<file path="src/rtl/i2c_master_byte.sv">
// I2C single-byte master: START, 7-bit address + R/W, one data byte, STOP.
// Bus lines are open-drain: sclo/sdao are tied low and scloe/sdaoe pull the
// line down when set.  Each bit is four quarter periods of CLK_DIV clocks;
// a slave may stretch SCL, which freezes the quarter timer at the end of Q1.
`timescale 1ns/1ps

module i2c_master_byte #(
    parameter int unsigned CLK_DIV = 4
) (
    input  logic       clk,
    input  logic       resetn,
    input  logic       start,
    input  logic       rw,
    input  logic [6:0] addr,
    input  logic [7:0] wdata,
    output logic       busy,
    output logic       done,
    output logic       nack,
    output logic [7:0] rdata,
    input  logic       scli,
    input  logic       sdai,
    output logic       sclo,
    output logic       sdao,
    output logic       scloe,
    output logic       sdaoe
);

    localparam logic [2:0] ST_IDLE  = 3'd0;
    localparam logic [2:0] ST_START = 3'd1;
    localparam logic [2:0] ST_ADDR  = 3'd2;
    localparam logic [2:0] ST_AACK  = 3'd3;
    localparam logic [2:0] ST_DATA  = 3'd4;
    localparam logic [2:0] ST_DACK  = 3'd5;
    localparam logic [2:0] ST_STOP  = 3'd6;

    localparam logic [7:0] DIV_LAST = 8'(CLK_DIV - 1);

    logic [2:0] state_q, state_d;
    logic [1:0] qtr_q, qtr_d;
    logic [7:0] cnt_q, cnt_d;
    logic [2:0] bitCnt_q, bitCnt_d;
    logic [7:0] shift_q, shift_d;
    logic [7:0] wbyte_q, wbyte_d;
    logic       rw_q, rw_d;
    logic       ackBit_q, ackBit_d;
    logic       nack_q, nack_d;
    logic       done_q, done_d;
    logic [7:0] rdata_q, rdata_d;
    logic       scloe_q, scloe_d;
    logic       sdaoe_q, sdaoe_d;

    logic isBusy;
    logic tick;
    logic hold;
    logic advance;

    // Pull-down enables for a given phase: returns {scl, sda}, 1 = drive low.
    // Data and ACK bits keep SCL low in Q0 and Q3 and release it in Q1/Q2.
    function automatic logic [1:0] lineDrive(input logic [2:0] st,
                                             input logic [1:0] q,
                                             input logic       bitVal,
                                             input logic       rdMode);
        logic sclLow;
        logic sdaLow;
        sclLow = 1'b0;
        sdaLow = 1'b0;
        case (st)
            ST_START: begin
                sclLow = (q == 2'd3);
                sdaLow = (q == 2'd2) || (q == 2'd3);
            end
            ST_ADDR: begin
                sclLow = (q == 2'd0) || (q == 2'd3);
                sdaLow = ~bitVal;
            end
            ST_DATA: begin
                sclLow = (q == 2'd0) || (q == 2'd3);
                sdaLow = rdMode ? 1'b0 : ~bitVal;
            end
            ST_AACK, ST_DACK: begin
                sclLow = (q == 2'd0) || (q == 2'd3);
                sdaLow = 1'b0;
            end
            ST_STOP: begin
                sclLow = (q == 2'd0);
                sdaLow = (q != 2'd3);
            end
            default: begin
                sclLow = 1'b0;
                sdaLow = 1'b0;
            end
        endcase
        return {sclLow, sdaLow};
    endfunction

    assign isBusy  = (state_q != ST_IDLE);
    assign tick    = (cnt_q == DIV_LAST);
    assign hold    = (qtr_q == 2'd1) && !scli;
    assign advance = isBusy && tick && !hold;

    // Quarter timer: counts while busy, freezes at the end of Q1 while SCL is held low.
    always_comb begin
        cnt_d = cnt_q;
        if (!isBusy) begin
            cnt_d = 8'd0;
        end else if (!tick) begin
            cnt_d = cnt_q + 8'd1;
        end else if (!hold) begin
            cnt_d = 8'd0;
        end
    end

    // Transaction sequencing: phase stepping, shifting, ACK evaluation and result capture.
    always_comb begin
        state_d  = state_q;
        qtr_d    = qtr_q;
        bitCnt_d = bitCnt_q;
        shift_d  = shift_q;
        wbyte_d  = wbyte_q;
        rw_d     = rw_q;
        ackBit_d = ackBit_q;
        nack_d   = nack_q;
        done_d   = 1'b0;
        rdata_d  = rdata_q;

        if (state_q == ST_IDLE) begin
            if (start) begin
                state_d  = ST_START;
                qtr_d    = 2'd0;
                bitCnt_d = 3'd0;
                shift_d  = {addr, rw};
                wbyte_d  = wdata;
                rw_d     = rw;
                nack_d   = 1'b0;
            end
        end else if (advance) begin
            qtr_d = qtr_q + 2'd1;
            case (state_q)
                ST_START: begin
                    if (qtr_q == 2'd3) begin
                        state_d  = ST_ADDR;
                        bitCnt_d = 3'd0;
                    end
                end
                ST_ADDR: begin
                    if (qtr_q == 2'd3) begin
                        shift_d = {shift_q[6:0], 1'b0};
                        if (bitCnt_q == 3'd7) begin
                            state_d = ST_AACK;
                        end else begin
                            bitCnt_d = bitCnt_q + 3'd1;
                        end
                    end
                end
                ST_AACK: begin
                    if (qtr_q == 2'd2) begin
                        ackBit_d = sdai;
                    end
                    if (qtr_q == 2'd3) begin
                        if (ackBit_q) begin
                            nack_d  = 1'b1;
                            state_d = ST_STOP;
                        end else begin
                            state_d  = ST_DATA;
                            bitCnt_d = 3'd0;
                            shift_d  = rw_q ? 8'h00 : wbyte_q;
                        end
                    end
                end
                ST_DATA: begin
                    if ((qtr_q == 2'd2) && rw_q) begin
                        shift_d = {shift_q[6:0], sdai};
                    end
                    if (qtr_q == 2'd3) begin
                        if (!rw_q) begin
                            shift_d = {shift_q[6:0], 1'b0};
                        end
                        if (bitCnt_q == 3'd7) begin
                            state_d = ST_DACK;
                        end else begin
                            bitCnt_d = bitCnt_q + 3'd1;
                        end
                    end
                end
                ST_DACK: begin
                    if (qtr_q == 2'd2) begin
                        ackBit_d = sdai;
                    end
                    if (qtr_q == 2'd3) begin
                        if (!rw_q && ackBit_q) begin
                            nack_d = 1'b1;
                        end
                        state_d = ST_STOP;
                    end
                end
                ST_STOP: begin
                    if (qtr_q == 2'd3) begin
                        state_d = ST_IDLE;
                        done_d  = 1'b1;
                        if (rw_q && !nack_q) begin
                            rdata_d = shift_q;
                        end
                    end
                end
                default: begin
                    state_d = ST_IDLE;
                end
            endcase
        end
    end

    // Line enables are registered from the upcoming phase so the pins never glitch.
    always_comb begin
        {scloe_d, sdaoe_d} = lineDrive(state_d, qtr_d, shift_d[7], rw_d);
    end

    // State registers; reset simply releases the bus without issuing a STOP.
    always_ff @(posedge clk) begin
        if (!resetn) begin
            state_q  <= ST_IDLE;
            qtr_q    <= 2'd0;
            cnt_q    <= 8'd0;
            bitCnt_q <= 3'd0;
            shift_q  <= 8'h00;
            wbyte_q  <= 8'h00;
            rw_q     <= 1'b0;
            ackBit_q <= 1'b0;
            nack_q   <= 1'b0;
            done_q   <= 1'b0;
            rdata_q  <= 8'h00;
            scloe_q  <= 1'b0;
            sdaoe_q  <= 1'b0;
        end else begin
            state_q  <= state_d;
            qtr_q    <= qtr_d;
            cnt_q    <= cnt_d;
            bitCnt_q <= bitCnt_d;
            shift_q  <= shift_d;
            wbyte_q  <= wbyte_d;
            rw_q     <= rw_d;
            ackBit_q <= ackBit_d;
            nack_q   <= nack_d;
            done_q   <= done_d;
            rdata_q  <= rdata_d;
            scloe_q  <= scloe_d;
            sdaoe_q  <= sdaoe_d;
        end
    end

    assign busy  = isBusy;
    assign done  = done_q;
    assign nack  = nack_q;
    assign rdata = rdata_q;
    assign sclo  = 1'b0;
    assign sdao  = 1'b0;
    assign scloe = scloe_q;
    assign sdaoe = sdaoe_q;

endmodule

</file>
<file path="config.mk">
export PLATFORM = ihp-sg13g2
export DESIGN_NAME = i2c_master_byte
export DESIGN_NICKNAME = d
export VERILOG_FILES = /design/src/rtl/i2c_master_byte.sv
export SDC_FILE = /design/constraint.sdc
export NUM_CORES = 1
export LEC_CHECK = 0
export BUFFER_PORTS_ARGS = -buffer_cell sg13g2_buf_1
export CAP_MARGIN = 25
export CORE_ASPECT_RATIO = 1.5
export CORE_MARGIN = 22
export CORE_UTILIZATION = 45
export DETAILED_ROUTE_END_ITERATION = 16
export PLACE_DENSITY = 0.62
export SYNTH_ARGS = -nofsm -noshare
export SYNTH_HDL_FRONTEND = slang
export SYNTH_SLANG_ARGS = --single-unit
</file>
<file path="constraint.sdc">
create_clock -name clk -period 1.6 [get_ports clk]
set_input_delay 0.24 -clock clk [delete_from_list [all_inputs] [get_ports clk]]
set_output_delay 0.24 -clock clk [all_outputs]
set_load 0.05 [all_outputs]
</file>
Yosys cells after proc, flatten, opt, wreduce, memory -nomap -nowiden --
Cells that the tools add are included.
Storage, ports and cells: input port bits 21, output and inout bits 15, logic and storage cells 135, bits in registers 46
Cells by class: eq/ne operators 31, muxes and demuxes 52, $add $sub $neg 3, bitwise logic cells 5, reduce and logical (&&, ||, !) cells 30
Operator list (count):
- 2-to-1 mux 8 bit | 12
- 2-to-1 mux 3 bit | 19
- inequality test 3 bit (second input constant) | 8
- case mux 8 bit (3 select lines) | 1
- == test 3 bit (second input constant) | 7
- case mux 3 bit (6 select lines) | 1
- == test 3 x 2 -> 1 bit (second input constant) | 4
- 2-to-1 mux 1 bit | 11
- case mux 3 bit (3 select lines) | 1
- adder 8 x 1 -> 8 bit (second input constant) | 1
- == test 2 bit (second input constant) | 4
- == test 8 x 2 -> 1 bit (second input constant) | 1
- 2-to-1 mux 2 bit | 4
- AND reduction 8 bit | 1
- nonzero test 4 bit | 2
- OR reduction 4 bit | 2
- AND reduction 7 bit | 1
- == test 3 x 1 -> 1 bit (second input constant) | 2
- logical AND 1 bit | 6
- inequality test 2 bit (second input constant) | 3
- AND reduction 6 bit | 1
- nonzero test 3 bit | 2
- inverter 1 bit | 5
- AND reduction 5 bit | 1
- 15 further kinds | 21

Depth between registers and ports, before layout --
Gate-level depths: netlist of the first run.
depth in word-level cells 11, mapped depth 10, depth with buffers taken out 8

Least setup slack after synthesis of the first run --
OpenSTA, ideal clock, no wires.
path kind flip-flop to flip-flop, start point register state_q[2], end point register sdaoe_q (netlist: sdaoe), path buffers 1, data required time 1469 ps, period minus slack after synthesis 1512 ps, data arrival time 1381 ps, stages on the path, launching flop included 9, library setup time 131 ps, setup slack 88 ps, cell sequence dfrbpq_1 -> buf_2 -> nor3_2 -> inv_1 -> nor2_1 -> mux2_1 -> a22oi_1 -> a221oi_1 -> nor3_1
Between the ends: word-level cells in the longest chain between the ends 8, elaborated cells between the ends (all ways) 39, classes of those cells eq/ne: 13; mux: 20; bitwise: 1; reduce/logical: 5
RTL lines:
- start, declared | line 38 | logic [2:0] state_q, state_d;
- start signal, assigned | line 234 | state_q <= state_d;
- nonzero test 3 bit * | line 96 | assign isBusy = (state_q != ST_IDLE);
- net busy | line 16 | output logic busy,
- logical AND 1 bit * (2 in series) | line 99 | assign advance = isBusy && tick && !hold;
- 2-to-1 mux 2 bit / 2-to-1 mux 8 bit (equally long branches) | line 136 | end else if (advance) begin
- 2-to-1 mux 2 bit / 2-to-1 mux 8 bit (equally long branches) | line 126 | if (state_q == ST_IDLE) begin
- == test 2 bit / inverter 1 bit (equally long branches) | line 70, 74, 78
- logical OR 1 bit / 2-to-1 mux 1 bit (equally long branches) | line 70, 78
- case mux 1 bit (4 select lines) * | line 67 | case (st)
- end signal, assigned | line 246 | sdaoe_q <= sdaoe_d;
- end, declared | line 50 | logic sdaoe_q, sdaoe_d;
Mark *: on every way through the listed nets, which the timed path passes. The rest lies on a longest branch. The select of a mux whose other input is x is not followed. A chain may end at the register's enable or synchronous reset.

Final worst setup path of the first run --
start point register cnt_q[6], end point register sdaoe_q (netlist: sdaoe)
Between the ends: word-level cells in the longest chain between the ends 8, elaborated cells between the ends (all ways) 20, classes of those cells eq/ne: 8; mux: 8; bitwise: 1; reduce/logical: 3
RTL lines:
- start, declared | line 40 | logic [7:0] cnt_q, cnt_d;
- start signal, assigned | line 236 | cnt_q <= cnt_d;
- == test 8 x 2 -> 1 bit * | line 97 | assign tick = (cnt_q == DIV_LAST);
- logical AND 1 bit * (2 in series) | line 99
- 2-to-1 mux 2 bit / 2-to-1 mux 8 bit (equally long branches) | line 136
- 2-to-1 mux 2 bit / 2-to-1 mux 8 bit (equally long branches) | line 126
- == test 2 bit / inverter 1 bit (equally long branches) | line 70, 74, 78
- logical OR 1 bit / 2-to-1 mux 1 bit (equally long branches) | line 70, 78
- case mux 1 bit (4 select lines) * | line 67
Every way passes the cells marked *; elsewhere a longest branch is shown, timed or not. The select of a mux whose other input is x is not followed.

==> summary.txt, run 1 <==
Outcome
  • Outcome: complete, no violations

Placement
  • GPL Wtd Cong: 0.495
  • Dpl hpwl: 7560 um
  • Input/output buffers: 33
  • Area post-placement: 0.00534 sq mm

Final layout
  • Share of cells above drive strength 1: 7.43%
  • Final instance area: 0.00554 sq mm
  • Area Overhead vs Synth: 19.9%
  • Post-layout nets: 425
  • ANT cells: 0

Clock network
  • TritonCTS Buffers: 9
  • CTS max path bufs: 2
  • Clock Sinks: 46
  • CTS H-tree depth: 3
  • CTS Hold Bufs: 0
  • Worst-skew pair later-pin latency: 0.23 ns
  • CTS tree: done
  • Root Driver: buf_4
  • Reg clk slew, reported paths: 0.05 ns

Synthesis
  • Cell Area, Synth: 0.00462 sq mm
  • Most used DFF post-synth: dfrbpq_1
  • Sequential element share of the synthesized area: 48.7%
  • Mapped Cells: 291
  • Netlist cell types: 33
  • Syn avg cell area: 15.9 sq um
  • Yosys warnings: 1
  • Post-synthesis register bit count: 46

Global route
  • Grt ovf: 0
  • Initial antenna violation count: 0
  • GR Util All Layers: 6.22%
  • Largest net degree at the start of global routing: 9
  • Number of global-route vias before repair: 2257
  • Global-route wire length before repair: 14700 um

Route
  • Routed Wire Length: 9280 um
  • Vias: 2298
  • Initial DRC Count: 110
  • ANT nets after route: 0
  • DR DRC count: 0
  • Wirelength per Cell: 23.0 um
  • Via-to-Cell Ratio: 5.69
  • Drt pass-1 iters: 4

Timing
  • Max Transition Viols Final: 0
  • Max-fanout violation count: 0
  • Tightest Pin Transition: 0.236 ns
  • Rel. slew slack: 90.6%
  • Final hold viol count: 0
  • F_max: 0.665 GHz
  • Tmin final: 1.50 ns
  • Final setup vio count: 0
  • Clk_skew: 0.00656 ns
  • Tcrit/Tclk final: 94.0%

Worst setup path
  • WP data arrival: 1.61 ns
  • Req. time, crit path: 1.70 ns
  • Crit end category: flop
  • Setup crit start kind: flop
  • CP Max Fanout: 4
  • WS Path Type: flop to flop

Pwr
  • Peak supply drop: 3.78 mV
  • Leak pwr: 293 nW
  • Power Density: 397 mW/mm^2
  • Total power: 2.20 mW

Floorplanning
  • FP Rows: 32
  • Tapcells: 0
  • Starting Density: 46.3%
  • Die X: 127 um
  • Total core area: 0.00999 sq mm
  • DIE HEIGHT: 168 um
  • Ports: 36
  • Die Area: 0.0213 sq mm

Flow run
  • # Max-Cap Violations: 0

Min path
  • Worst Hold Class: input pin to flop
## worst max-delay path: stages (launching register included)
cell and delay, ns:
dfrbpq_1 0.21, or4_1 0.23, or4_2 0.26, nor2_2 0.14, buf_1 0.13, o21ai_1 0.06
a22oi_1 0.15, a221oi_1 0.12, nor3_1 0.10
## cells in the mapped netlist, types with 3 or more instances
| library cell | number | area (sq um) |
|---|---|---|
| a21o_1 | 4 | 50.8 |
| and2_1 | 14 | 127 |
| mux2_1 | 10 | 181 |
| nor3_1 | 7 | 63.5 |
| xor2_1 | 5 | 72.6 |
| inv_1 | 9 | 49.0 |
| nand2_2 | 4 | 43.5 |
| nor2b_1 | 7 | 63.5 |
| nand2b_1 | 6 | 54.4 |
| nor2_1 | 42 | 305 |
| and3_1 | 3 | 38.1 |
| a21oi_1 | 23 | 209 |
| o21ai_1 | 17 | 154 |
| nor4_2 | 3 | 65.3 |
| nand4_1 | 8 | 87.1 |
| a22oi_1 | 8 | 86.8 |
| dfrbpq_1 | 46 | 2250 |
| nand2_1 | 29 | 210 |
| nand3_1 | 6 | 54.4 |
| buf_1 | 14 | 102 |
| a221oi_1 | 13 | 189 |
## cell type report
cell class / instances / area, sq um
repair buffers: 72 / 550
fillers: 591 / 4450
flip-flops and latches: 46 / 2250
multi-input cells: 218 / 2200
clock buffers: 9 / 131
inverters: 9 / 49.0
clock inverters: 2 / 10.9
tie cells: 48 / 348
## flip-flops by register name (all words and copies together) (netlist names)
signal and count:
done 1, scloe 1, shift_q 8, ackBit_q 1
cnt_q 8, rw_q 1, qtr_q 2, bitCnt_q 3
wbyte_q 8, nack 1, sdaoe 1, state_q 3
rdata 8
## report_power, final
group / total (mW) / internal (mW) / switching [mW]
sequential: 1.60 / 1.59 / 0.0138
combinational: 0.141 / 0.0477 / 0.0935
clock: 0.457 / 0.210 / 0.247
## layout by cell type (no fill, tap or decap), drive strengths merged, types with 10 or more instances in the layout
cell type	Yosys	layout
buf	16	81
dfrbpq	46	46
tiehi	1	46
nor2	42	42
nand2	33	33
a21oi	24	24
o21ai	17	17
and2	15	15
a221oi	13	13
inv	9	11
mux2	10	10
## cells by family (layout without fill, tap and decap cells)
| logic type | after synthesis | count (layout) | share of synthesized area (%) |
|---|---|---|---|
| and+or+nand+nor | 135 | 135 | 25.8 |
| DFF | 46 | 46 | 48.7 |
| buffers and inverters | 25 | 92 | 3.77 |
| AOI/OAI and AO/OA | 66 | 66 | 15.2 |
| xor gates and xnor gates | 7 | 7 | 2.20 |
| muxes | 10 | 10 | 3.92 |
| other | 2 | 48 | 0.314 |
## per-layer routing
| metal | vias to the layer above | track usage (%) | routed length (um) |
|---|---|---|---|
| Metal5 | - | 0 | 41 |
| Metal4 | 4 | 0 | 293 |
| Metal3 | 46 | 8.65 | 3640 |
| Metal2 | 1018 | 17.3 | 5310 |
| Metal1 | 1230 | - | - |
## final timing paths
check | to | slack [ns] | from | cells past startpoint
max | sdaoe | 0.1 | cnt_q[6] | 8
min | wbyte_q[4] | 0.18 | wdata[4] | 3
max reg2reg | sdaoe | 0.1 | cnt_q[6] | 8
min reg2reg | wbyte_q[4] | 0.31 | wbyte_q[4] | 2
## metrics by stage
step	cells	TNS, ns	worst slack [ns]	hold slack (ns)	util (%)
finish	404	0	0.0952	0.175	55.5
global route	404	-0.00420	-0.00420	0.149	55.5
CTS	402	0	0.0162	0.163	55.2
detailed placement	390	-0.0102	-0.0102	0.299	53.5
global placement	390	0	0.0431	0.287	53.5
floorplan	337	0	0.0884	0.277	-
## timing repair
action / CTS / global route
resized for setup: 1 / 2
setup endpoints to repair: 2 / 2
setup buffers: 1 / 2
pin swaps: 1 / 2
endpoints found under the hold margin: 0 / 0
Power figures use the tool's default switching activity.
==> inputs of run 2 (changes only) <==
--- a/config.mk
+++ b/config.mk
@@ -5,6 +5,7 @@
 export SDC_FILE = /design/constraint.sdc
 export NUM_CORES = 1
 export LEC_CHECK = 0
+export ABC_AREA = 1
 export BUFFER_PORTS_ARGS = -buffer_cell sg13g2_buf_1
 export CAP_MARGIN = 25
 export CORE_ASPECT_RATIO = 1.5
==> run 2 against run 1 <==
Effect of this change: sequential power hardly changed; register-to-register slack better by 0.04 ns; non-clock buffer count down 19; design area decreased by 1.9%; cell count rose by 7.2%; maximum frequency up 3.0%; largest power group unchanged; combinational power is 6% higher; hold slack improved by 0.036 ns; global-route usage shrank 0.19 points.
==> summary.txt, run 2 <==
Outcome
  • Outcome: complete, no violations

Worst setup path
  • WP data arrival: 1.57 ns (-0.04 ns)
  • CP top delay family: simple AND/OR/NAND/NOR gates
  • CP Max Fanout: 6 (+2)
  • Req. time, crit path: 1.71 ns (about the same)
  • Worst path cell trace: nor2_2, nand2_2, inv_1, nand2_2, nand2_2, nor2_1, nor2b_1, nand2_1, nand2_1, nand2_1, nor2_1, nand2_1, nand2_1
  • Most frequent cell on the critical path: nand2_1
  • Crit end category: flop
  • Slowest cell delay on critical path: 0.25 ns (about the same)
  • Worst Path Buf+Inv: 1 (unchanged)
  • Setup crit start kind: flop
  • WS Path Type: flop to flop
  • Slowest cell on the critical path: dfrbpq_1

Route
  • Routed Wire Length: 8910 um (-4.0%)
  • Routed wl Metal4: 398 um (+36%)
  • Drt pass-1 iters: 4 (unchanged)
  • DR DRC count: 0 (unchanged)
  • Initial DRC Count: 78 (-29%)
  • Wirelength per Cell: 20.6 um (-10%)
  • WL Metal3: 3290 um (-9.4%)
  • Wire length on Metal2: 5220 um (-1.8%)
  • Vias: 2333 (+1.5%)
  • ANT nets after route: 0 (unchanged)
  • Via-to-Cell Ratio: 5.39 (-5.3%)

Timing
  • Final hold viol count: 0 (unchanged)
  • Max-fanout violation count: 0 (unchanged)
  • Setup slack after layout: 0.139 ns (+0.0440 ns)
  • Worst hold slack: 0.211 ns (+0.0359 ns)
  • Max Transition Viols Final: 0 (unchanged)
  • RSZ-0062 raised after global routing: no
  • Clk_skew: 0.00563 ns (-0.000925 ns)
  • Rel. slew slack: 87.3% (-3.3 points)
  • Setup TNS: 0 ns (unchanged)
  • Tmin final: 1.46 ns (-0.0440 ns)
  • F_max: 0.685 GHz (+3.0%)
  • Tcrit/Tclk final: 91.3% (-2.7 points)
  • Tightest Pin Transition: 0.318 ns (+0.0817 ns)
  • Final setup vio count: 0 (unchanged)

Floorplanning
  • FP Rows: 33 (+3.1%)
  • Die X: 128 um (+0.81%)
  • Total core area: 0.0104 sq mm (+4.3%)
  • DIE HEIGHT: 170 um (+0.92%)
  • Tapcells: 0 (unchanged)
  • Ports: 36 (unchanged)
  • Starting Density: 45.5% (-0.80 points)
  • Die Area: 0.0217 sq mm (+1.7%)

Flow run
  • # Max-Cap Violations: 0 (unchanged)

Placement
  • Dpl ws: 0.0978 ns (+0.108 ns)
  • Dpl hpwl: 7250 um (-4.0%)
  • Input/output buffers: 33 (unchanged)
  • GPL Wtd Cong: 0.510 (+2.9%)
  • Area post-placement: 0.00524 sq mm (-1.9%)

Synthesis
  • Post-synth top area cell: dfrbpq_1
  • Sequential element share of the synthesized area: 47.6% (-1.2 points)
  • Post-synth top area share: 47.6% (-1.2 points)
  • Most common cell in the netlist: nand2_1
  • Most used DFF post-synth: dfrbpq_1
  • Mapped Cells: 337 (+16%)
  • Post-synthesis register bit count: 46 (unchanged)
  • Cell Area, Synth: 0.00474 sq mm (+2.5%)
  • Post-synth top cells: 64 x nand2_1, 46 x dfrbpq_1, 37 x inv_1
  • Synth area leaders: dfrbpq_1 48%, nand2_1 9.8%, o21ai_1 6.9%
  • Netlist cell types: 31 (-6.1%)
  • Syn avg cell area: 14.1 sq um (-11%)
  • Yosys warnings: 1 (unchanged)

Global route
  • Global-route wire length before repair: 14200 um (-3.1%)
  • GR Util All Layers: 6.03% (-0.19 points)
  • Initial antenna violation count: 0 (unchanged)
  • Grt ovf: 0 (unchanged)
  • Largest net degree at the start of global routing: 9 (unchanged)
  • Number of global-route vias before repair: 2342 (+3.8%)

Min path
  • Worst Hold Class: input pin to flop

Pwr
  • Switching Share: 16.8% (+0.67 points)
  • Peak supply drop: 12.3 mV (+230%)
  • Power Density: 410 mW/mm^2 (+3.3%)
  • Clock power share: 20.8% (about the same)
  • Leak pwr: 323 nW (+10%)
  • Total power: 2.23 mW (+1.3%)
  • Internal cell power: 1.86 mW (+0.52%)
  • Register share of total power: 72.5% (-0.3 points)
  • Sw Pwr: 0.374 mW (+5.5%)
  • Proportion of power drawn by combinational gates: 6.7% (+0.3 points)

Final layout
  • Share of cells above drive strength 1: 8.31% (+0.89 points)
  • ANT cells: 0 (unchanged)
  • Commonest non-fill, non-tap cell in the layout: nand2_1
  • Area Overhead vs Synth: 14.7%
  • Final instance area: 0.00543 sq mm (-1.9%)
  • Post-layout nets: 454 (+6.8%)
  • Fillers: 648 (+9.6%)
  • Commonest non-fill, non-tap cells in the layout: 62 x nand2_1, 50 x buf_1, 46 x dfrbpq_1, 46 x tiehi, 39 x inv_1

Clock network
  • Worst-skew pair later-pin latency: 0.23 ns (about the same)
  • CTS tree: done
  • Clock Sinks: 46 (unchanged)
  • CTS H-tree depth: 3 (unchanged)
  • Root Driver: buf_4
  • TritonCTS Buffers: 9 (unchanged)
  • Reg clk slew, reported paths: 0.05 ns (about the same)
  • CTS max path bufs: 2 (unchanged)
## run 2: tightest hold or removal path, stage by stage
cell and delay, ns:
buf_1 0.05, o21ai_1 0.09, a21oi_1 0.03
## run 2: cell families after synthesis
group           after synthesis  share of synthesized area (%)
flops                        46                           47.6
other cells                   2                          0.306
compound gates               81                           16.1
xor+xnor                      2                          0.613
buf+inv                      55                           8.81
simple gates                151                           26.6
## run 2: timing repair
action / 4_1_cts / 5_1_grt
endpoints found under the setup margin: 0 / 8
hold endpoints to repair: 0 / 0
gates resized for setup: 0 / 2
hold buffers: 0 / 0
setup buffers: 0 / 5
## run 2: metrics by stage
step	std cells	util (%)
3_5_place_dp	417	50.3
6_report	433	52.2
5_1_grt	433	52.2
4_1_cts	428	51.7
2_1_floorplan	383	-
3_3_place_gp	417	50.3
## run 2: power groups by stage
stage	clock (mW)	combinational (mW)	sequential, mW
final	0.465	0.149	1.62
after global placement	0	0.145	1.64
after detailed placement	0	0.146	1.64
after floorplan	0	0.109	1.63
after global routing	0.526	0.171	1.62
after CTS	0.484	0.147	1.62
## run 2: final timing paths
path / to / slack [ns] / startpoint / cells past startpoint
setup / recovery: scloe / 0.14 / state_q[1] / 13
hold / removal: wbyte_q[2] / 0.21 / wdata[2] / 3
setup reg to reg: scloe / 0.14 / state_q[1] / 13
hold reg to reg: wbyte_q[7] / 0.30 / wbyte_q[7] / 2
## run 2: final cells by class
type / instances / area, sq um / area share, %
clock buffers: 9 / 131 / 2.40
clock inverters: 2 / 10.9 / 0.200
inverters: 41 / 234 / 4.31
multi-input cells: 234 / 2060 / 37.9
tie cells: 48 / 348 / 6.41
repair buffers: 53 / 396 / 7.28
flip-flops and latches: 46 / 2250 / 41.5
## run 2: routing by layer
metal,global-route usage [%],vias up,share of wire (%)
Metal1,-,1278,-
Metal3,8.09,53,37
Metal2,16.6,1002,59
Metal4,0.499,0,4.5
Metal5,0,-,0
==> inputs of run 3 (changes only) <==
--- a/config.mk
+++ b/config.mk
@@ -9,10 +9,9 @@
 export BUFFER_PORTS_ARGS = -buffer_cell sg13g2_buf_1
 export CAP_MARGIN = 25
 export CORE_ASPECT_RATIO = 1.5
-export CORE_MARGIN = 22
-export CORE_UTILIZATION = 45
+export CORE_UTILIZATION = 40
 export DETAILED_ROUTE_END_ITERATION = 16
-export PLACE_DENSITY = 0.62
+export PLACE_DENSITY = 0.55
 export SYNTH_ARGS = -nofsm -noshare
 export SYNTH_HDL_FRONTEND = slang
 export SYNTH_SLANG_ARGS = --single-unit
==> run 3 against run 2 <==
Effect of this change: hold slack got worse by 0.0041 ns; first-iteration DRC count is 45% higher; setup slack better by 0.041 ns; sequential cell count stayed put; clock power is 1% higher; via count up 0.64%; maximum frequency increased by 2.9%; non-clock buffer count rose by 2; register-to-register slack improved by 0.04 ns; die area shrank 3.8%; routed wire length is 1.5% higher; critical path depth rose by 2; critical path type unchanged; largest cell class unchanged.
==> summary.txt, run 3 (same netlist as run 2, synthesis figures left out) <==
Pwr
  • Proportion of power drawn by combinational gates: 6.6% (about the same)
  • Register share of total power: 72.3% (-0.2 points)
  • Switching Share: 16.9% (+0.17 points)
  • Power Density: 411 mW/mm^2 (+0.21%)
  • Internal cell power: 1.86 mW (about the same)
  • Clock power share: 21.0% (+0.2 points)
  • Peak supply drop: 4.67 mV (-62%)
  • Leak pwr: 373 nW (+16%)
  • Sw Pwr: 0.378 mW (+1.2%)

Floorplanning
  • Total core area: 0.0114 sq mm (+9.0%)
  • Starting Density: 41.8% (-3.7 points)
  • FP Rows: 34 (+3.0%)
  • DIE HEIGHT: 168 um (-0.81%)
  • Die X: 124 um (-3.1%)
  • Die Area: 0.0208 sq mm (-3.8%)
  • Ports: 36 (unchanged)
  • Tapcells: 0 (unchanged)

Outcome
  • Outcome: complete, no violations

Final layout
  • Share of cells above drive strength 1: 7.59% (-0.73 points)
  • Post-layout nets: 456 (+0.44%)
  • ANT cells: 0 (unchanged)
  • Commonest non-fill, non-tap cell in the layout: nand2_1
  • Area Overhead vs Synth: 14.7% (about the same)
  • Commonest non-fill, non-tap cells in the layout: 63 x nand2_1, 55 x buf_1, 46 x tiehi, 45 x dfrbpq_1, 39 x inv_1

Global route
  • GRT Metal3 Usage: 8.03% (-0.065 points)
  • Number of global-route vias before repair: 2380 (+1.6%)
  • Largest net degree at the start of global routing: 9 (unchanged)
  • Grt ovf: 0 (unchanged)
  • Grt peak-use layer: Metal2
  • Metal4 GRT Util: 0.633% (+0.13 points)
  • Global Route Metal2 Usage: 18.3% (+1.7 points)
  • Global-route wire length before repair: 14600 um (+2.9%)
  • GR Util All Layers: 6.37% (+0.33 points)
  • Initial antenna violation count: 0 (unchanged)

Timing
  • Final hold viol count: 0 (unchanged)
  • Tcrit/Tclk final: 88.7% (-2.6 points)
  • Max Transition Viols Final: 0 (unchanged)
  • F_max: 0.704 GHz (+2.9%)
  • Worst hold slack: 0.207 ns (-0.00413 ns)
  • Tmin final: 1.42 ns (-0.0413 ns)
  • Setup TNS: 0 ns (unchanged)
  • Max-fanout violation count: 0 (unchanged)
  • Rel. slew slack: 90.0% (+2.7 points)
  • Clk_skew: 0.00623 ns (+0.000603 ns)
  • Final setup vio count: 0 (unchanged)
  • RSZ-0062 raised after global routing: no
  • Tightest Pin Transition: 0.249 ns (-0.0687 ns)

Route
  • Vias: 2348 (+0.64%)
  • Routed Wire Length: 9050 um (+1.5%)
  • ANT nets after route: 0 (unchanged)
  • Drt pass-1 iters: 4 (unchanged)
  • Initial DRC Count: 113 (+45%)
  • Wirelength per Cell: 20.8 um (+1.1%)
  • Via-to-Cell Ratio: 5.40 (+0.18%)
  • DR DRC count: 0 (unchanged)

Worst setup path
  • Req. time, crit path: 1.72 ns (about the same)
  • Setup crit start kind: flop
  • CP top delay family: simple AND/OR/NAND/NOR gates
  • Slowest cell on the critical path: dfrbpq_1
  • WS Path Type: flop to flop
  • Crit end category: flop
  • Worst path cell trace: inv_2, nand2_1, nor2_2, nand2_1, nand2_1, inv_1, nand2_1, nand2_1, nand2_1, nand2_2, nor2_1, nor2_1, nor2_1, nand2_1, nand2_1
  • Worst Path Buf+Inv: 2 (+1)
  • Slowest cell delay on critical path: 0.23 ns (-0.02 ns)
  • CP Max Fanout: 7 (+1)
  • Most frequent cell on the critical path: nand2_1
  • WP data arrival: 1.54 ns (-0.03 ns)

Clock network
  • Root Driver: buf_4
  • CTS Hold Bufs: 0 (unchanged)
  • Reg clk slew, reported paths: 0.05 ns (about the same)
  • TritonCTS Buffers: 9 (unchanged)
  • CTS H-tree depth: 3 (unchanged)
  • Clock Sinks: 46 (unchanged)
  • CTS max path bufs: 2 (unchanged)
  • CTS tree: done
  • Worst-skew pair later-pin latency: 0.23 ns (about the same)

Min path
  • Worst Hold Class: input pin to flop

Flow run
  • # Max-Cap Violations: 0 (unchanged)

Placement
  • Input/output buffers: 33 (unchanged)
  • Dpl hpwl: 7350 um (+1.3%)
  • GPL Wtd Cong: 0.512 (+0.51%)
-- run 3: layout make-up --
class                   count  area [sq um]
tie cells                  48           348
fillers                   749          5910
flip-flops and latches     46          2260
multi-input cells         234          2060
clock inverters             2          10.9
repair buffers             55           399
clock buffers               9           131
inverters                  41           234
-- run 3: repair_timing --
action                     CTS  global route
gates resized for setup      0             2
setup endpoints to repair    0             9
setup buffers                0             3
-- run 3: power by group through the flow --
| stage | combinational [mW] | sequential [mW] | clock, mW |
|---|---|---|---|
| detailed placement | 0.148 | 1.64 | 0 |
| global route | 0.172 | 1.62 | 0.538 |
| finish | 0.148 | 1.62 | 0.470 |
| global placement | 0.147 | 1.64 | 0 |
| floorplan | 0.109 | 1.63 | 0 |
| CTS | 0.149 | 1.61 | 0.501 |
-- run 3: stage by stage --
step	setup slack, ns	total power [mW]	area, sq um	instances	util, %
2_1_floorplan	0.280	1.74	5070	383	-
3_3_place_gp	0.101	1.78	5270	421	46.4
3_5_place_dp	0.0796	1.78	5270	421	46.4
4_1_cts	0.0596	2.26	5410	432	47.7
5_1_grt	0.00296	2.33	5440	435	47.9
6_report	0.180	2.23	5440	435	47.9
-- run 3: tightest hold or removal path: cells and delay by family --
| kind | cells | cell delay, ns |
|---|---|---|
| compound gates | 2 | 0.11 |
| buf+inv | 1 | 0.05 |
-- run 3: routing by layer --
layer	vias up	routed length [um]
Metal4	0	406
Metal3	54	3240
Metal2	1011	5400
Metal5	-	0
Metal1	1283	-
-- run 3: final timing paths --
check	to	depth (start not counted)	from	slack, ns
setup / recovery	scloe	15	state_q[2]	0.18
setup reg to reg	scloe	15	state_q[2]	0.18
hold / removal	wbyte_q[0]	3	wdata[0]	0.21
hold reg to reg	wbyte_q[7]	2	wbyte_q[7]	0.30
